$ cat src/rtl/mem_arb_pkg.sv
// Shared state encodings and mux-select codes for the memory-port arbiter.
// Optional feature macro used by this slice: ARB_ROUND_ROBIN_EN.
package mem_arb_pkg;

    typedef logic [1:0] state_t;

    localparam state_t ST_IDLE   = 2'd0;
    localparam state_t ST_GRANT0 = 2'd1;
    localparam state_t ST_GRANT1 = 2'd2;

    localparam logic [1:0] SEL_NONE = 2'b00;
    localparam logic [1:0] SEL_0    = 2'b01;
    localparam logic [1:0] SEL_1    = 2'b10;

    // One-hot mux select that corresponds to an arbiter state.
    function automatic logic [1:0] sel_of(input state_t st);
        case (st)
            ST_GRANT0: sel_of = SEL_0;
            ST_GRANT1: sel_of = SEL_1;
            default:   sel_of = SEL_NONE;
        endcase
    endfunction

endpackage

$ cat src/rtl/arb_lat_counter.sv
// Access-latency down-counter: loadable, decrements only while nonzero.
// zero_next gives the flag value after the coming edge so done can be registered.
module arb_lat_counter #(
    parameter int LAT_WIDTH = 4
) (
    input  logic                 clk,
    input  logic                 rst_n,
    input  logic                 load,
    input  logic [LAT_WIDTH-1:0] load_val,
    input  logic                 dec,
    output logic                 zero,
    output logic                 zero_next
);

    logic [LAT_WIDTH-1:0] cnt;
    logic [LAT_WIDTH-1:0] cnt_next;

    // NOTE: every always_comb output gets a default first so no latch is inferred.
    always_comb begin
        cnt_next = cnt;
        if (load) begin
            cnt_next = load_val;
        end else if (dec && (cnt != '0)) begin
            cnt_next = cnt - 1'b1;
        end
    end

    // NOTE: sequential state uses non-blocking assignments only.
    always_ff @(posedge clk) begin
        if (!rst_n) begin
            cnt <= '0;
        end else begin
            cnt <= cnt_next;
        end
    end

    assign zero      = (cnt == '0);
    assign zero_next = (cnt_next == '0);

endmodule

$ cat src/rtl/mem_port_arbiter.sv
// Two-port arbiter for the shared memory-address mux, with one idle turnaround between grants.
// Define ARB_ROUND_ROBIN_EN for round-robin on contention; default is fixed priority to port 0.
module mem_port_arbiter
    import mem_arb_pkg::*;
#(
    parameter int MEM_LATENCY = 3,
    parameter int LAT_WIDTH   = 4
) (
    input  logic       clk,
    input  logic       rst_n,
    input  logic       req0,
    input  logic       req1,
    output logic [1:0] sel,
    output logic       mem_en,
    output logic       done0,
    output logic       done1,
    output logic       busy
);

    localparam logic [LAT_WIDTH-1:0] LOAD_VAL = LAT_WIDTH'(MEM_LATENCY - 1);

    state_t     state;
    state_t     state_next;
    logic       pick1;
    logic       cnt_load;
    logic       cnt_dec;
    logic       cnt_zero;
    logic       cnt_zero_next;
    logic [1:0] sel_next;
    logic       mem_en_next;
    logic       done0_next;
    logic       done1_next;
    logic       busy_next;

`ifdef ARB_ROUND_ROBIN_EN
    logic last;

    // On contention the port that was not served last wins.
    assign pick1 = req1 && (!req0 || !last);

    always_ff @(posedge clk) begin
        if (!rst_n) begin
            last <= 1'b1;
        end else if (cnt_load) begin
            last <= (state_next == ST_GRANT1);
        end
    end
`else
    assign pick1 = req1 && !req0;
`endif

    assign cnt_load = (state == ST_IDLE) && (state_next != ST_IDLE);
    assign cnt_dec  = (state != ST_IDLE);

    arb_lat_counter #(
        .LAT_WIDTH(LAT_WIDTH)
    ) u_lat_counter (
        .clk      (clk),
        .rst_n    (rst_n),
        .load     (cnt_load),
        .load_val (LOAD_VAL),
        .dec      (cnt_dec),
        .zero     (cnt_zero),
        .zero_next(cnt_zero_next)
    );

    always_ff @(posedge clk) begin
        if (!rst_n) begin
            state  <= ST_IDLE;
            sel    <= SEL_NONE;
            mem_en <= 1'b0;
            done0  <= 1'b0;
            done1  <= 1'b0;
            busy   <= 1'b0;
        end else begin
            state  <= state_next;
            sel    <= sel_next;
            mem_en <= mem_en_next;
            done0  <= done0_next;
            done1  <= done1_next;
            busy   <= busy_next;
        end
    end

    always_comb begin
        state_next = state;
        case (state)
            ST_IDLE: begin
                if (req0 || req1) begin
                    state_next = pick1 ? ST_GRANT1 : ST_GRANT0;
                end
            end
            ST_GRANT0, ST_GRANT1: begin
                if (cnt_zero) begin
                    state_next = ST_IDLE;
                end
            end
            default: state_next = ST_IDLE;
        endcase
    end

    // Outputs are decoded from the next state so that they leave the register aligned with it.
    always_comb begin
        sel_next    = sel_of(state_next);
        mem_en_next = (state_next != ST_IDLE);
        busy_next   = (state_next != ST_IDLE);
        done0_next  = (state_next == ST_GRANT0) && cnt_zero_next;
        done1_next  = (state_next == ST_GRANT1) && cnt_zero_next;
    end

endmodule

$ cat config.mk
export PLATFORM = ihp-sg13g2
export DESIGN_NAME = mem_port_arbiter
export DESIGN_NICKNAME = d
export VERILOG_FILES = /design/src/rtl/mem_arb_pkg.sv /design/src/rtl/arb_lat_counter.sv /design/src/rtl/mem_port_arbiter.sv
export SDC_FILE = /design/constraint.sdc
export NUM_CORES = 1
export LEC_CHECK = 0
export ABC_AREA = 1
export BUFFER_PORTS_ARGS = -buffer_cell sg13g2_buf_2
export CAP_MARGIN = 0
export CORE_AREA = 20 20 83 86
export DETAILED_ROUTE_END_ITERATION = 10
export DIE_AREA = 0 0 103 106
export GPL_TIMING_DRIVEN = 0
export PLACE_DENSITY = 0.51
export SLEW_MARGIN = 40
export SYNTH_ARGS = -nofsm -noshare
export SYNTH_HDL_FRONTEND = slang
export SYNTH_SLANG_ARGS = --single-unit
$ cat constraint.sdc
create_clock -name clk -period 0.8 [get_ports clk]
set_input_delay 0.16 -clock clk [delete_from_list [all_inputs] [get_ports clk]]
set_output_delay 0.16 -clock clk [all_outputs]
set_load 0.05 [all_outputs]
==> results of run 1 <==
## worst paths after layout
| path | start | endpoint | slack, ns | cells after the start |
|---|---|---|---|---|
| worst min register to register | u_lat_counter.cnt[3] | u_lat_counter.cnt[3] | 0.30 | 2 |
| worst max-delay path | u_lat_counter.cnt[3] | done1 | -0.18 | 7 |
| worst max register to register | u_lat_counter.cnt[3] | done1 | -0.18 | 7 |
| worst min-delay path | rst_n | u_lat_counter.cnt[2] | 0.16 | 3 |
## final cells by class
type / count / area, sq um
fill: 255 / 2430
sequential: 11 / 550
multi-input combinational: 36 / 392
timing repair buffer: 21 / 221
tie: 11 / 79.8
inverter: 9 / 59.9
clock buffer: 3 / 27.2
buffer: 1 / 7.26
clock inverter: 1 / 5.44
## sequential cells by signal, summed over array words and instances, names as in the netlist
name and count:
busy 1, done0 1, done1 1, sel 2
state 2, u_lat_counter.cnt 4
## metal layers
metal,GRT usage [%],share of wire [%],vias up
Metal5,0,0,-
Metal3,3.49,42,7
Metal2,5.84,56,199
Metal1,-,-,254
Metal4,0,2.1,0
## power by group through the flow
stage                     logic, mW  clock network [mW]  registers, mW
after global routing          0.368               0.221          0.830
final                         0.341               0.186          0.829
after global placement        0.218                   0          0.832
after floorplan               0.123                   0          0.872
after CTS                     0.261               0.200          0.826
after detailed placement      0.219                   0          0.834
## kinds of logic after synthesis
family,Yosys count
buffers and inverters,10
AND/OR/NAND/NOR,30
other,1
flip-flops,11
AO/OA/AOI/OAI,5
XOR/XNOR,1
## what timing repair did
item	4_1_cts	5_1_grt
hold endpoints to repair	0	0
hold buffers	0	0
endpoints found under the setup margin	5	11
resized for setup	14	18
setup buffers	8	5
cloned	0	0
pin swaps	4	9
## layout by cell type (no fill, tap or decap)
master | Yosys | layout
xnor2_1 | 1 | 1
buf_8 | 0 | 3
a21oi_2 | 0 | 3
inv_4 | 0 | 2
nand2_1 | 9 | 4
nor2b_2 | 1 | 1
buf_2 | 0 | 14
nor2_1 | 7 | 2
nand2_2 | 1 | 6
nor3_2 | 0 | 3
nand3_1 | 3 | 3
dfrbpq_1 | 11 | 5
nor2_2 | 1 | 6
a21oi_1 | 5 | 2
nor4_1 | 1 | 1
nor2b_1 | 1 | 1
buf_1 | 1 | 8
dfrbpq_2 | 0 | 6
tiehi | 1 | 11
inv_1 | 7 | 8
nand4_1 | 3 | 3
## tightest hold or removal path: cells and delay by family
kind	cells	cell delay (ns)
AOI/OAI and AO/OA	1	0.03
and+or+nand+nor	1	0.05
buffers and inverters	1	0.06
==> qor.yml, run 1 <==
power:
  p_clk_share_pct: 13.7
  p_int_mw: 1.03
  power.switching_uw: 324
  switching_share_pct: 23.9
  p_comb_share_pct: 25.1
  p_leak_nw: 157
  power.total_mw: 1.36
  p_seq_share_pct: 61.1
  powerDensity_nw_per_um2: 1010
  irDropWorstVdd_v: 0.00491
layout:
  fin_cells: 93
  num_antenna_cells: 0
  drive_above_1_share_pct: 47.3
  area_delta_synth_final_pct: 45.4
  design_area_sq_um: 1340
  nNetsFinal: 98
  utilization_pct: 35.6
routing:
  route.metal3.wl_microns: 684
  wirelength_microns: 1620
  drtPass1Iterations: 4
  viasPerCell: 4.95
  first_iter_violations: 33
  wl_metal4_microns: 34
  wl_metal2_microns: 902
  vias: 460
  drt.antenna.violating_nets: 0
  remaining_drc_errors: 0
  wire_per_inst_microns: 17.4
grt:
  grt_first_pass_wirelength_microns: 2580
  grt_pass1_vias: 451
  grt_max_degree: 8
  antenna_found_initial: 0
  grt_overflow: 0
  gr-usage-all-layers_pct: 2.24
placed_design:
  gp_congestion: 0.475
  dpl_worst_slack_ns: -0.133
  dp_hpwl_microns: 1120
  dpl-instance-area_sq_um: 1080
  portBuffers: 9
  dp_cells: 77
logic_synthesis:
  synth_compound_area_share_pct: 4.91
  syn_inst: 58
  netlist.area_leader.share_pct: 58.3
  synth_comb_area_leader: "simple AND/OR/NAND/NOR gates"
  synth.avg_cell_area_sq_um: 15.9
  synth_xor_area_share_pct: 1.57
  ys_types: 17
  synth_top_cell_by_area: "dfrbpq_1"
  synthMuxAreaShare_pct: 0
  syn_area_sq_um: 924
  yosysWarnings: 1
  synth.most_common_cell: "dfrbpq_1"
  yosysSeqAreaShare_pct: 58.3
  ys_top_cells_by_area: "dfrbpq_1 (58%), nand2_1 (7.1%), nor2_1 (5.5%)"
  synth_common_cells: "dfrbpq_1 (11), nand2_1 (9), inv_1 (7), nor2_1 (7), a21oi_1 (5)"
  ys_ff_latch: 11
  yosys_most_used_dff: "dfrbpq_1"
  yosys.area_share.simple_pct: 27.9
timing:
  setup_viol: 8
  post-route-period-util_pct: 122
  max_slew.worst_pin.slew_ns: 0.254
  drv_fanout: 0
  fin_crit_ns: 0.980
  final.setup.tns_ns: -0.638
  whs_ns: 0.161
  slew_viol_final: 0
  rsz0062_at_grt: "true"
  slew_headroom_pct: 89.9
  setup_ws_ns: -0.180
  hold_viol_final: 0
  fmax_mhz: 1020
  fin_skew_ns: 0.00515
critical_path:
  required_ns: 0.83
  max_stage_delay_ns: 0.21
  critPathSlowestCell: "dfrbpq_2"
  end_kind: "flop"
  start_kind: "flop"
  crit_family: "simple AND/OR/NAND/NOR gates"
  cp_max_fo: 5
  path_cells: "inv_4 -> nand3_1 -> buf_2 -> nand3_1 -> nand2_1 -> nand3_1 -> nor3_2"
  crit_top_cell: "nand3_1"
  arrival_ns: 1.01
  cp_num_buf_inv: 2
  path_class: "reg -> reg"
clocking:
  htree_levels: 1
  clk_latency_ns: 0.16
  cts_tree: "done"
  cts_buffer_depth: 2
  clock_sinks: 11
  cts-root-buf: "buf_2"
  cts_buffers: 3
  clk_pin_slew_worst_paths_ns: 0.06
die:
  core_sq_um: 3770
  num_rows: 16
  die_area_sq_um: 10900
  die_x_microns: 103
  ioPinCount: 10
  tap-cell-count: 0
  start_util_pct: 24.5
  fp.dieH_microns: 106
status:
  status: "finished, violations left"
  violations: "setup timing"
hold_path:
  hold_class: "in -> reg"
flow_run:
  cap_violations: 0
(Power assumes the default switching activity.)
==> inputs of run 2 (changes only) <==
PLACE_DENSITY = 0.44   (was 0.51)
SKIP_CTS_REPAIR_TIMING = 1   (was not set)
==> run 2 against run 1 <==
  * The flow still finishes with violations (setup timing)
  * Register-to-register slack gained 0.05 ns
  * Critical endpoint is now done0
  * Final cell count shrank 3.2%
  * Sequential share of layout area grew 3.7 points
  * First-iteration DRC count shrank 12%
==> qor.yml, run 2 (same netlist as run 1, synthesis figures left out) <==
clocking:
  cts_tree: "done"  # unchanged
  clk_pin_slew_worst_paths_ns: 0.07  # was 0.06 ns
  htree_levels: 1  # unchanged
  cts_buffer_depth: 2  # unchanged
  cts_buffers: 3  # unchanged
  cts-root-buf: "buf_2"  # unchanged
  clk_latency_ns: 0.17  # was 0.16 ns
  clock_sinks: 11  # unchanged
routing:
  drt.antenna.violating_nets: 0  # unchanged
  wl_metal2_microns: 773  # was 902 microns
  drtPass1Iterations: 4  # unchanged
  first_iter_violations: 29  # was 33
  viasPerCell: 4.58  # was 4.95
  wirelength_microns: 1470  # was 1620 microns
  route.metal3.wl_microns: 633  # was 684 microns
  wl_metal4_microns: 61  # was 34 microns
  wire_per_inst_microns: 16.3  # was 17.4 microns
  vias: 412  # was 460
  remaining_drc_errors: 0  # unchanged
timing:
  max_slew.worst_pin.slew_ns: 0.233  # was 0.254 ns
  drv_fanout: 0  # unchanged
  hold_viol_final: 0  # unchanged
  fin_crit_ns: 0.933  # was 0.980 ns
  rsz0062_at_grt: "true"  # unchanged
  slew_headroom_pct: 90.7  # was 89.9%
  setup_viol: 5  # was 8
  fin_skew_ns: 0.00529  # was 0.00515 ns
  slew_viol_final: 0  # unchanged
  fmax_mhz: 1070  # was 1020 MHz
  setup_ws_ns: -0.133  # was -0.180 ns
  post-route-period-util_pct: 117  # was 122%
layout:
  drive_above_1_share_pct: 35.6  # was 47.3%
  fin_cells: 90  # was 93
  largest_register_ffs: 4  # unchanged
  num_antenna_cells: 0  # unchanged
  nNetsFinal: 95  # was 98
  design_area_sq_um: 1230  # was 1340 sq um
  final_common_cell: "buf_2"  # unchanged
  layout_common_cells: "buf_2 (13), tiehi (11), buf_1 (9)"  # was buf_2 (14), tiehi (11), inv_1 (8), buf_1 (8)
  regMostFlops: "u_lat_counter.cnt"  # unchanged
  area_delta_synth_final_pct: 32.8  # was 45.4%
  top_regs: "u_lat_counter.cnt x4, sel x2, state x2"  # unchanged
critical_path:
  required_ns: 0.84  # was 0.83 ns
  start_kind: "flop"  # unchanged
  crit_top_cell: "nand3_1"  # unchanged
  path_class: "reg -> reg"  # unchanged
  crit_family: "simple AND/OR/NAND/NOR gates"  # unchanged
  max_stage_delay_ns: 0.20  # was 0.21 ns
  cp_num_buf_inv: 0  # was 2
  path_cells: "nor2_2 -> nand3_1 -> nand2_2 -> nor2b_2 -> nand3_1 -> nor3_1"  # was inv_4 -> nand3_1 -> buf_2 -> nand3_1 -> nand2_1 -> nand3_1 -> nor3_2
  end_kind: "flop"  # unchanged
  critPathSlowestCell: "dfrbpq_2"  # unchanged
  cp_max_fo: 3  # was 5
  arrival_ns: 0.97  # was 1.01 ns
power:
  p_seq_share_pct: 64.4  # was 61.1%
  powerDensity_nw_per_um2: 1040  # was 1010 nW/um^2
  power.switching_uw: 298  # was 324 uW
  switching_share_pct: 23.3  # was 23.9%
  p_comb_share_pct: 20.6  # was 25.1%
  p_leak_nw: 162  # was 157 nW
  irDropWorstVdd_v: 0.00592  # was 0.00491 V
  power.total_mw: 1.28  # was 1.36 mW
  p_int_uw: 979  # was 1.03 mW
  p_clk_share_pct: 15.0  # was 13.7%
grt:
  gr-usage-all-layers_pct: 2.25  # was 2.24%
  grt_overflow: 0  # unchanged
  grt_pass1_vias: 442  # was 451
  antenna_found_initial: 0  # unchanged
  grt_first_pass_wirelength_microns: 2580  # unchanged
  grt_max_degree: 8  # unchanged
die:
  start_util_pct: 24.5  # unchanged
  die_x_microns: 103  # unchanged
  fp.dieH_microns: 106  # unchanged
  ioPinCount: 10  # unchanged
  die_area_sq_um: 10900  # unchanged
  tap-cell-count: 0  # unchanged
  num_rows: 16  # unchanged
  core_sq_um: 3770  # unchanged
placed_design:
  dpl-instance-area_sq_um: 1080  # unchanged
  gp_congestion: 0.460  # was 0.475
  dp_cells: 77  # unchanged
  dp_hpwl_microns: 1140  # was 1120 microns
  portBuffers: 9  # unchanged
hold_path:
  hold_class: "in -> reg"  # unchanged
flow_run:
  cap_violations: 0  # unchanged
status:
  status: "finished, violations left"  # unchanged
  violations: "setup timing"  # unchanged
## run 2: cell types whose count changed in the layout (fill, tap and decap cells not counted), moves of 2 or more
| cell | delta |
|---|---|
| nor2_2 | -3 |
| a21oi_1 | +3 |
| inv_2 | +2 |
| inv_4 | -2 |
| a21oi_2 | -3 |
| buf_8 | -3 |
| nor2_1 | +3 |
## run 2: final timing paths
path | start | endpoint | slack, ns | depth (start not counted)
setup / recovery | u_lat_counter.cnt[2] | done0 | -0.13 | 6
hold / removal | rst_n | u_lat_counter.cnt[2] | 0.15 | 3
setup reg to reg | u_lat_counter.cnt[2] | done0 | -0.13 | 6
hold reg to reg | u_lat_counter.cnt[3] | u_lat_counter.cnt[3] | 0.31 | 2
## run 2: final cells by class
class	instances	area, sq um
plain buffers	1	7.26
repair buffers	18	149
tie cells	11	79.8
flip-flops and latches	11	548
inverters	9	52.6
clock inverters	1	5.44
multi-input cells	36	357
clock buffers	3	27.2
fillers	264	2550
## run 2: power by group through the flow
stage	Sequential, mW	Clock [mW]	Combinational (mW)
6_report	0.822	0.192	0.263
5_1_grt	0.822	0.226	0.300
4_1_cts	0.817	0.207	0.220
3_5_place_dp	0.832	0	0.220
3_3_place_gp	0.832	0	0.219
2_1_floorplan	0.872	0	0.123
## run 2: metrics by stage
step / worst slack (ns) / hold WS [ns] / TNS, ns / utilization (%)
5_1_grt: -0.238 / 0.134 / -1.12 / 32.5
2_1_floorplan: -0.0116 / 0.258 / -0.0231 / -
4_1_cts: -0.178 / 0.156 / -0.615 / 29.4
3_3_place_gp: -0.124 / 0.302 / -0.527 / 28.6
6_report: -0.133 / 0.149 / -0.520 / 32.5
3_5_place_dp: -0.145 / 0.304 / -0.557 / 28.6
## run 2: per-layer routing
metal / share of wire (%) / global-route usage, %
Metal5: 0 / 0
Metal4: 4.2 / 0
Metal3: 43 / 3.39
Metal2: 53 / 6.02
## run 2: tightest hold or removal path, cell delays in order
cell,delay (ns)
buf_2,0.06
nand2_2,0.04
a21oi_1,0.03
==> inputs of run 3 (changes only) <==
clock period = 0.85 ns   (was 0.8 ns; I/O delays follow)
==> run 3 against run 2 <==
  * The run still ends with setup timing unresolved
  * Non-clock buffer count up 5
  * Critical path type unchanged
  * Final cell count up 5.6%
  * Largest cell class unchanged
  * First-iteration DRC count down 48%
  * Combinational power about the same
==> qor.yml, run 3 (same netlist as run 1, synthesis figures left out) <==
status:
  status: "finished, violations left"  # unchanged
  violations: "setup timing"  # unchanged
timing:
  fin_crit_ns: 0.981  # was 0.933 ns
  fmax_mhz: 1020  # was 1070 MHz
  max_slew.worst_pin.slew_ns: 0.226  # was 0.233 ns
  rsz0062_at_grt: "true"  # unchanged
  whs_ns: 0.154  # was 0.149 ns
  setup_ws_ns: -0.131  # was -0.133 ns
  hold_viol_final: 0  # unchanged
  slew_viol_final: 0  # unchanged
  setup_viol: 5  # unchanged
  slew_headroom_pct: 91.0  # was 90.7%
  drv_fanout: 0  # unchanged
  fin_skew_ns: 0.0118  # was 0.00529 ns
  post-route-period-util_pct: 115  # was 117%
routing:
  wire_per_inst_microns: 17.7  # was 16.3 microns
  vias: 441  # was 412
  remaining_drc_errors: 0  # unchanged
  wl_metal4_microns: 0  # was 61 microns
  wirelength_microns: 1680  # was 1470 microns
  route.metal3.wl_microns: 708  # was 633 microns
  first_iter_violations: 15  # was 29
  wl_metal2_microns: 969  # was 773 microns
  drt.antenna.violating_nets: 0  # unchanged
  viasPerCell: 4.64  # was 4.58
  drtPass1Iterations: 3  # was 4
layout:
  area_delta_synth_final_pct: 36.3  # was 32.8%
  largest_register_ffs: 4  # unchanged
  regArea_sq_um: 546  # was 548 sq um
  num_antenna_cells: 0  # unchanged
  multi_input_area_sq_um: 357  # unchanged
  layout_common_cells: "buf_1 (15), buf_2 (12), tiehi (11)"  # was buf_2 (13), tiehi (11), buf_1 (9)
  nNetsFinal: 100  # was 95
  regMostFlops: "u_lat_counter.cnt"  # unchanged
  final_common_cell: "buf_1"  # was buf_2
  fillCellCount: 269  # was 264
  utilization_pct: 33.4  # was 32.5%
  drive_above_1_share_pct: 31.6  # was 35.6%
  top_regs: "u_lat_counter.cnt x4, sel x2, state x2"  # unchanged
critical_path:
  max_stage_delay_ns: 0.21  # was 0.20 ns
  cp_num_buf_inv: 0  # unchanged
  path_cells: "nor2_2 -> nand3_1 -> nand2_2 -> nor2b_2 -> nand3_1 -> nor3_1"  # unchanged
  crit_top_cell: "nand3_1"  # unchanged
  reg2reg_from: "u_lat_counter.cnt[2]"  # unchanged
  start_kind: "flop"  # unchanged
  critPathSlowestCell: "dfrbpq_2"  # unchanged
  arrival_ns: 1.02  # was 0.97 ns
  end_kind: "flop"  # unchanged
  r2r_cells: 6  # unchanged
  r2r_setup_slack_ns: -0.13  # about the same
  required_ns: 0.89  # was 0.84 ns
  cp_max_fo: 3  # unchanged
  path_class: "reg -> reg"  # unchanged
  r2r-end: "done0"  # unchanged
  crit_family: "simple AND/OR/NAND/NOR gates"  # unchanged
die:
  die_x_microns: 103  # unchanged
  die_area_sq_um: 10900  # unchanged
  fp.dieH_microns: 106  # unchanged
  num_rows: 16  # unchanged
  core_sq_um: 3770  # unchanged
  start_util_pct: 24.5  # unchanged
  ioPinCount: 10  # unchanged
  tap-cell-count: 0  # unchanged
placed_design:
  portBuffers: 9  # unchanged
  gp_congestion: 0.465  # was 0.460
  dp_hpwl_microns: 1140  # about the same
grt:
  metal3_usage_pct: 3.59  # was 3.39%
  grt_overflow: 0  # unchanged
  antenna_found_initial: 0  # unchanged
  grt_max_degree: 8  # unchanged
  grtUsagemetal4_pct: 0  # unchanged
  gr-max-usage-layer: "Metal2"  # unchanged
  gr-usage-all-layers_pct: 2.21  # was 2.25%
  grt_first_pass_wirelength_microns: 2530  # was 2580 microns
  metal2_usage_pct: 5.52  # was 6.02%
  grt_pass1_vias: 442  # unchanged
hold_path:
  hold_depth: 3  # unchanged
  hold_end: "u_lat_counter.cnt[3]"  # was u_lat_counter.cnt[2]
  hold_class: "in -> reg"  # unchanged
  hp-start: "rst_n"  # unchanged
clocking:
  cts_buffers: 3  # unchanged
  htree_levels: 1  # unchanged
  cts-root-buf: "buf_2"  # unchanged
  cts_tree: "done"  # unchanged
  clk_pin_slew_worst_paths_ns: 0.08  # was 0.07 ns
  clock_sinks: 11  # unchanged
  clk_latency_ns: 0.17  # about the same
  cts_buffer_depth: 2  # unchanged
flow_run:
  cap_violations: 0  # unchanged
power:
  power.total_mw: 1.23  # was 1.28 mW
  powerDensity_nw_per_um2: 977  # was 1040 nW/um^2
  irDropWorstVdd_v: 0.00475  # was 0.00592 V
  p_leak_nw: 158  # was 162 nW
==> run 3: cell count changes in the layout (fill, tap and decap cells not counted), sizes merged <==
cell | previous run | this run
buf | 22 | 27
==> run 3: power by group <==
group	switching, mW	internal [mW]	total, mW
Combinational	0.167	0.0964	0.264
Clock	0.118	0.0744	0.192
Sequential	0.0166	0.757	0.774
==> run 3: through the flow <==
| stage | TNS, ns | std cells | setup WS (ns) | instance area [sq um] |
|---|---|---|---|---|
| finish | -0.328 | 95 | -0.131 | 1260 |
| global route | -0.918 | 95 | -0.233 | 1260 |
| CTS | -0.407 | 81 | -0.124 | 1110 |
| detailed placement | -0.307 | 77 | -0.0869 | 1080 |
| global placement | -0.290 | 77 | -0.0698 | 1080 |
| floorplan | 0 | 68 | 0.0384 | 996 |
==> run 3: tightest hold or removal path: cells and delay by family <==
family / cells / cell delay [ns]
buf+inv: 1 / 0.06
simple gates: 2 / 0.07
==> run 3: how the worst max path moves through the flow <==
stage / endpoint / cells after the start / startpoint
after floorplan: done0 / 6 / u_lat_counter.cnt[2]
after global placement: done1 / 8 / req0
after detailed placement: done1 / 6 / u_lat_counter.cnt[0]
after CTS: done1 / 6 / u_lat_counter.cnt[0]
after global routing: done0 / 6 / u_lat_counter.cnt[0]
final: done0 / 6 / u_lat_counter.cnt[2]
==> run 3: routing by layer <==
metal,share of wire [%],vias up
Metal1,-,255
Metal2,58,186
Metal3,42,0
Metal4,0,0
Metal5,0,-
==> run 3: cell type report <==
cell class,instances,share of cell area [%]
tie,11,6.34
clock buffer,3,2.16
timing repair buffer,23,14.6
multi-input combinational,36,28.4
sequential,11,43.4
inverter,9,4.18
buffer,1,0.576
clock inverter,1,0.432
